## config.mk

```make
export PLATFORM = asap7
export DESIGN_NAME = cla_addsub_pipe
export DESIGN_NICKNAME = d
export VERILOG_FILES = /design/src/rtl/cla_pkg.sv /design/src/rtl/cla_slice16.sv /design/src/rtl/cla_addsub_pipe.sv
export SDC_FILE = /design/constraint.sdc
export NUM_CORES = 1
export LEC_CHECK = 0
export BUFFER_PORTS_ARGS = -buffer_cell BUFx4_ASAP7_75t_R
export CORE_MARGIN = 1
export CORE_UTILIZATION = 61
export CORNER = TC
export CTS_BUF_LIST = BUFx4_ASAP7_75t_R BUFx8_ASAP7_75t_R
export CTS_CLUSTER_SIZE = 25
export DETAILED_ROUTE_END_ITERATION = 16
export GPL_ROUTABILITY_DRIVEN = 0
export MAX_ROUTING_LAYER = M5
export PLACE_DENSITY = 0.91
export SLEW_MARGIN = 20
export SYNTH_ARGS = -nofsm -noshare
export SYNTH_HDL_FRONTEND = slang
export SYNTH_SLANG_ARGS = --single-unit
export TNS_END_PERCENT = 100
```

## constraint.sdc

```tcl
# times in ps, capacitances in fF
create_clock -name clk -period 720 [get_ports clk]
set_input_delay 72 -clock clk [delete_from_list [all_inputs] [get_ports clk]]
set_output_delay 72 -clock clk [all_outputs]
set_load 2 [all_outputs]
```

## src/rtl/cla_pkg.sv

```systemverilog
// Shared types and sizing helpers for the pipelined carry-lookahead adder/subtractor.
// Operand fields in stage_t are sized for the widest supported datapath (WIDTH <= WIDTH_MAX).
package cla_pkg;

   localparam int SLICE_W   = 16;
   localparam int WIDTH_MAX = 64;

   typedef logic [SLICE_W-1:0] slice_t;

   typedef struct packed {
      logic                 v;
      logic                 sub;
      logic                 carry;
      logic [WIDTH_MAX-1:0] a_hi;
      logic [WIDTH_MAX-1:0] b_hi;
      logic [WIDTH_MAX-1:0] res_lo;
   } stage_t;

   function automatic int nst(input int width);
      return width / SLICE_W;
   endfunction

endpackage

```

## src/rtl/cla_slice16.sv

```systemverilog
// Combinational 16-bit carry-lookahead slice: 4-bit group generate/propagate with a
// second lookahead level across the four groups.
module cla_slice16
   import cla_pkg::*;
(
   input  slice_t a_i,
   input  slice_t b_i,
   input  logic   cin_i,
   output slice_t s_o,
   output logic   cout_o,
   output logic   c_msb_in_o
);

   logic [SLICE_W-1:0] g;
   logic [SLICE_W-1:0] p;
   logic [3:0]         gg;
   logic [3:0]         gp;
   logic [4:0]         cg;
   logic [SLICE_W:0]   c;

   always_comb begin
      g  = a_i & b_i;
      p  = a_i ^ b_i;
      gg = '0;
      gp = '0;
      for (int j = 0; j < 4; j++) begin
         gg[j] = g[4*j+3]
               | (p[4*j+3] & g[4*j+2])
               | (p[4*j+3] & p[4*j+2] & g[4*j+1])
               | (p[4*j+3] & p[4*j+2] & p[4*j+1] & g[4*j]);
         gp[j] = &p[4*j +: 4];
      end

      // Group carries resolved in parallel from cin and the group P/G terms
      cg[0] = cin_i;
      cg[1] = gg[0] | (gp[0] & cin_i);
      cg[2] = gg[1] | (gp[1] & gg[0]) | (gp[1] & gp[0] & cin_i);
      cg[3] = gg[2] | (gp[2] & gg[1]) | (gp[2] & gp[1] & gg[0])
            | (gp[2] & gp[1] & gp[0] & cin_i);
      cg[4] = gg[3] | (gp[3] & gg[2]) | (gp[3] & gp[2] & gg[1])
            | (gp[3] & gp[2] & gp[1] & gg[0])
            | (gp[3] & gp[2] & gp[1] & gp[0] & cin_i);

      c = '0;
      for (int j = 0; j < 4; j++) begin
         c[4*j] = cg[j];
         for (int i = 0; i < 3; i++) begin
            c[4*j+i+1] = g[4*j+i] | (p[4*j+i] & c[4*j+i]);
         end
      end
      c[SLICE_W] = cg[4];

      s_o        = p ^ c[SLICE_W-1:0];
      cout_o     = c[SLICE_W];
      c_msb_in_o = c[SLICE_W-1];
   end

endmodule

```

## src/rtl/cla_addsub_pipe.sv

```systemverilog
// Pipelined WIDTH-bit add/sub: one 16-bit CLA slice per stage, carry registered between
// stages, operands skewed forward and results deskewed, valid/ready on both sides.
module cla_addsub_pipe
   import cla_pkg::*;
#(
   parameter int WIDTH = 64,
   parameter int SLICE = 16
) (
   input  logic             clk,
   input  logic             rst_n,
   input  logic             in_valid,
   output logic             in_ready,
   input  logic             in_sub,
   input  logic [WIDTH-1:0] in_a,
   input  logic [WIDTH-1:0] in_b,
   output logic             out_valid,
   input  logic             out_ready,
   output logic [WIDTH-1:0] out_res,
   output logic             out_cout,
   output logic             out_ovf,
   output logic             out_zero
);

   localparam int NST = nst(WIDTH);

   stage_t         st_q [NST];
   stage_t         st_d [NST];
   logic           c_msb [NST];
   logic [NST-1:0] src_v;
   logic [NST-1:0] adv;
   logic [NST-1:0] load;
   logic           ovf_q;
   logic           zero_q;
   logic           ovf_d;
   logic           zero_d;

   for (genvar k = 0; k < NST; k++) begin : g_stage
      logic [WIDTH-1:0] a_src;
      logic [WIDTH-1:0] b_src;
      logic [WIDTH-1:0] r_src;
      logic [WIDTH-1:0] r_new;
      logic             c_src;
      logic             sub_src;
      logic             co;
      slice_t           s;

      // Stage 0 takes the ports (B inverted for subtract); later stages take the skewed copy
      if (k == 0) begin : g_first
         assign a_src    = in_a;
         assign b_src    = in_sub ? ~in_b : in_b;
         assign c_src    = in_sub;
         assign sub_src  = in_sub;
         assign r_src    = '0;
         assign src_v[k] = in_valid;
      end else begin : g_next
         assign a_src    = st_q[k-1].a_hi[WIDTH-1:0];
         assign b_src    = st_q[k-1].b_hi[WIDTH-1:0];
         assign c_src    = st_q[k-1].carry;
         assign sub_src  = st_q[k-1].sub;
         assign r_src    = st_q[k-1].res_lo[WIDTH-1:0];
         assign src_v[k] = st_q[k-1].v;
      end

      cla_slice16 u_slice (
         .a_i        (a_src[k*SLICE +: SLICE]),
         .b_i        (b_src[k*SLICE +: SLICE]),
         .cin_i      (c_src),
         .s_o        (s),
         .cout_o     (co),
         .c_msb_in_o (c_msb[k])
      );

      always_comb begin
         r_new                   = r_src;
         r_new[k*SLICE +: SLICE] = s;
      end

      assign st_d[k] = '{v:      1'b1,
                         sub:    sub_src,
                         carry:  co,
                         a_hi:   WIDTH_MAX'(a_src),
                         b_hi:   WIDTH_MAX'(b_src),
                         res_lo: WIDTH_MAX'(r_new)};
   end

   assign ovf_d  = c_msb[NST-1] ^ st_d[NST-1].carry;
   assign zero_d = ~|st_d[NST-1].res_lo[WIDTH-1:0];

   // Advance chain runs from the output back to the input in one cycle
   always_comb begin
      adv          = '0;
      adv[NST-1]   = st_q[NST-1].v && out_ready;
      for (int k = NST-2; k >= 0; k--) begin
         adv[k] = st_q[k].v && (!st_q[k+1].v || adv[k+1]);
      end
      for (int k = 0; k < NST; k++) begin
         load[k] = !st_q[k].v || adv[k];
      end
   end

   always_ff @(posedge clk or negedge rst_n) begin
      if (!rst_n) begin
         for (int k = 0; k < NST; k++) begin
            st_q[k] <= '0;
         end
         ovf_q  <= 1'b0;
         zero_q <= 1'b0;
      end else begin
         for (int k = 0; k < NST; k++) begin
            if (load[k]) begin
               if (src_v[k]) begin
                  st_q[k] <= st_d[k];
               end else begin
                  st_q[k].v <= 1'b0;
               end
            end
         end
         if (load[NST-1] && src_v[NST-1]) begin
            ovf_q  <= ovf_d;
            zero_q <= zero_d;
         end
      end
   end

   assign in_ready  = load[0];
   assign out_valid = st_q[NST-1].v;
   assign out_res   = st_q[NST-1].res_lo[WIDTH-1:0];
   assign out_cout  = st_q[NST-1].carry;
   assign out_ovf   = ovf_q;
   assign out_zero  = zero_q;

endmodule
```

==> reports/metrics.cfg <==
[routing]
route.m4.wl_um=732
drt_initial_violations=475
mean_routed_wirelength_per_cell_um=2.14
detail-route-antenna-nets=0
via_count=16813
m3_wirelength_um=2400
routedLengthm2_um=1820
post_drt_via_cell_ratio=7.05
length_of_the_first_detailed_routing_pass_in_iterations=4
finalWirelength_um=5120
drcViolationCount=0

[setup_path]
timing.critical_path.arrival_ps=679
worst_path_largest_cell_delay_ps=83
path_delay_family=simple AND/OR/NAND/NOR gates
critical_path.most_common_cell=FAx1_ASAP7_75t_R
crit_path_cell_trace=XOR2x1 -> NAND2x1 -> AO221x1 -> OR3x1 -> AND2x2 -> OAI21x1 -> FAx1 -> INVx1 -> FAx1 -> INVx1 -> FAx1 -> FAx1 -> NOR2x1 -> AND5x1 -> AND4x1 -> AND5x1 -> AO21x2
critical_path.max_fanout=3
cp.buffers_inverters=2
crit_path_end_kind=register
regToRegSetupSlack_ps=122
critical_path_top_delay_cell=FAx1_ASAP7_75t_R
critical_path.startpoint_type=register
timing_worst_setup_path_type=reg -> reg
critPathRequiredTime_ps=802

[synthesis]
synth-seq-area-share_pct=52.0
yosys_register_bits=362
synth_async_sr_flop_share_pct=100
netlist.top_cell.by_area=DFFASRHQNx1_ASAP7_75t_R
synthesis.area_um2=264
synth_warnings=1
synthCells=1641
synth_area_per_cell_um2=0.161
dominantRegCellSynth=DFFASRHQNx1_ASAP7_75t_R
synth_area_leaders=DFFASRHQNx1_ASAP7_75t_R (52%), OA21x2_ASAP7_75t_R (6.4%), AOI21x1_ASAP7_75t_R (6.2%)
area_share_of_the_largest_cell_type_after_synthesis_pct=52.0
synth.lib_cells_used.distinct=38

[die]
die_w_um=22.8
start_util_pct=62.1
fp.dieH_um=22.8
num_io_pins=202
placementRows=76
placeableCoreArea_um2=426
dieArea_um2=520

[pwr]
cell_internal_pwr_w=0.00154
comb_power_share_pct=36.6
power.share.switching_pct=33.6
power_switching_w=0.000777
power.sequential.fraction_pct=43.1
power_density_nw_per_um2=7410
p_clk_share_pct=20.3
power_leakage_nw=202
ir_drop_worst_case_vdd_mv=3.39
power_w=0.00231

[finish]
utilization_of_the_core_after_routing_pct=73.4
multiInputGateArea_um2=111
area_delta_synth_final_pct=18.3
nFillCells=1915
layout-drive-gt1-share_pct=31.2
fin_nets=2392
commonest_non_fill_non_tap_cells_in_the_layout=DFFASRHQNx1_ASAP7_75t_R (362), TIEHIx1_ASAP7_75t_R (362), BUFx4_ASAP7_75t_R (216)
sequential_cell_area_um2=137
final_cell_count_no_fill=2386
num_antenna_cells=0

[clock_network]
max-clock-path-buffers=3
worstSkewPairLatency_ps=101
cts_inserted_buffers=42
clock_slew_at_the_register_clock_pins_of_the_worst_setup_and_hold_paths_ps=15
clk_root_buffer_cell=BUFx4_ASAP7_75t_R
clock_sinks=362
cts_htree_levels=2
postCtsSetupBuffers=0
cts_tree=built

[sta]
finalSetupTns_ps=0
time_the_final_worst_path_needs_with_i_o_delays_and_setup_ps=598
worst_clock_skew_on_the_final_layout_ps=7.67
worst-slew-pin-transition_ps=314
timing.slew.headroom_pct=1.85
slew_violations=0
final.hold.worst_slack_ps=12.1
setup_repair_after_global_routing_missed_its_margin=false
achievable-frequency_ghz=1.67
hold_viol_final=0
final.period_utilization_pct=83.0
setup_viol=0

[placed_design]
placedCellCount=2273
detailed_place_hpwl_um=3810
place.port_buffers=201

[run_status]
status=completed

[flow_run]
max-cap-violations=0

[global_routing]
grt_max_degree=158
overflow=0
first_pass_grt_wire_length_um=8230
global_route.usage.total_pct=15.6
vias_in_the_first_global_route=15408

[hold_path]
timing.hold.worst.class=in -> reg

-- synthesized netlist by cell type, types with 13 or more instances --
master / count
DFFASRHQNx1_ASAP7_75t_R: 362
AND2x2_ASAP7_75t_R: 66
XOR2x2_ASAP7_75t_R: 68
AND3x1_ASAP7_75t_R: 91
INVx1_ASAP7_75t_R: 172
AO21x1_ASAP7_75t_R: 95
NAND2x1_ASAP7_75t_R: 160
BUFx3_ASAP7_75t_R: 13
FAx1_ASAP7_75t_R: 50
XNOR2x2_ASAP7_75t_R: 24
MAJx2_ASAP7_75t_R: 16
OA21x2_ASAP7_75t_R: 165
BUFx2_ASAP7_75t_R: 65
AOI21x1_ASAP7_75t_R: 140
NOR2x1_ASAP7_75t_R: 60
-- per-layer routing --
layer  share of wire, %  GRT usage (%)  vias to the layer above
M3                   47           22.4                     1435
M5                  3.1           2.76                        0
M2                   36           31.2                     9223
M4                   14           3.10                      148
M1                    -              -                     6007
M7                    0              -                        -
M6                    0              -                        0
-- sequential cells by signal, indices dropped and copies added (netlist names) --
name / count
out_ovf: 1
g_stage.a_src: 96
g_stage.b_src: 96
g_stage.r_src: 96
out_valid: 1
out_cout: 1
src_v: 3
g_stage.c_src: 3
out_res: 64
out_zero: 1
-- tightest hold or removal path, cell delays in order --
cell and delay (ps):
BUFx4_ASAP7_75t_R 20, NOR2x1_ASAP7_75t_R 10, AO21x1_ASAP7_75t_R 22
-- final timing paths --
kind	endpoint	depth (start not counted)	start
hold / removal	src_v[3]	3	out_ready
setup reg to reg	out_zero	17	g_stage[3].b_src[59]
max in group asynchronous	out_res[41]	5	rst_n
hold reg to reg	src_v[2]	1	src_v[1]
setup / recovery	out_zero	17	g_stage[3].b_src[59]
min in group asynchronous	g_stage[1].r_src[10]	4	rst_n
-- through the flow --
stage,worst slack (ps),cell area (µm²)
after global routing,112,312
after CTS,131,311
final,122,312
after detailed placement,141,298
after global placement,152,298
after floorplan,170,280
-- layout make-up --
| type | instances | area share, % |
|---|---|---|
| sequential | 362 | 44.0 |
| multi-input combinational | 1011 | 35.5 |
| timing repair buffer | 258 | 8.32 |
| tie | 362 | 5.07 |
| clock buffer | 65 | 3.27 |
| inverter | 172 | 2.41 |
| tap | 152 | 1.42 |
| clock inverter | 4 | 0.0934 |
-- power by group through the flow --
stage	combinational, W	sequential, W	clock, W
3_5_place_dp	0.000839	0.00101	0
6_report	0.000847	0.000996	0.000469
3_3_place_gp	0.000823	0.00100	0
5_1_grt	0.000889	0.00101	0.000490
4_1_cts	0.000845	0.000994	0.000471
2_1_floorplan	0.000661	0.000975	0
-- repair_timing --
item	4_1_cts	5_1_grt
endpoints found under the hold margin	124	2
gates resized for setup	0	0
hold buffers	40	2
-- cell families (layout without fill, tap and decap cells) --
kind of cell,Yosys count,count (layout),synth area share [%]
AOI/OAI and AO/OA,434,434,17.5
xor gates and xnor gates,94,94,5.72
adders and majority gates,66,66,4.66
buffers and inverters,267,499,6.08
DFF,362,362,52.0
other,1,362,0.0166
and+or+nand+nor,417,417,14.1
Power figures use the tool's default switching activity.
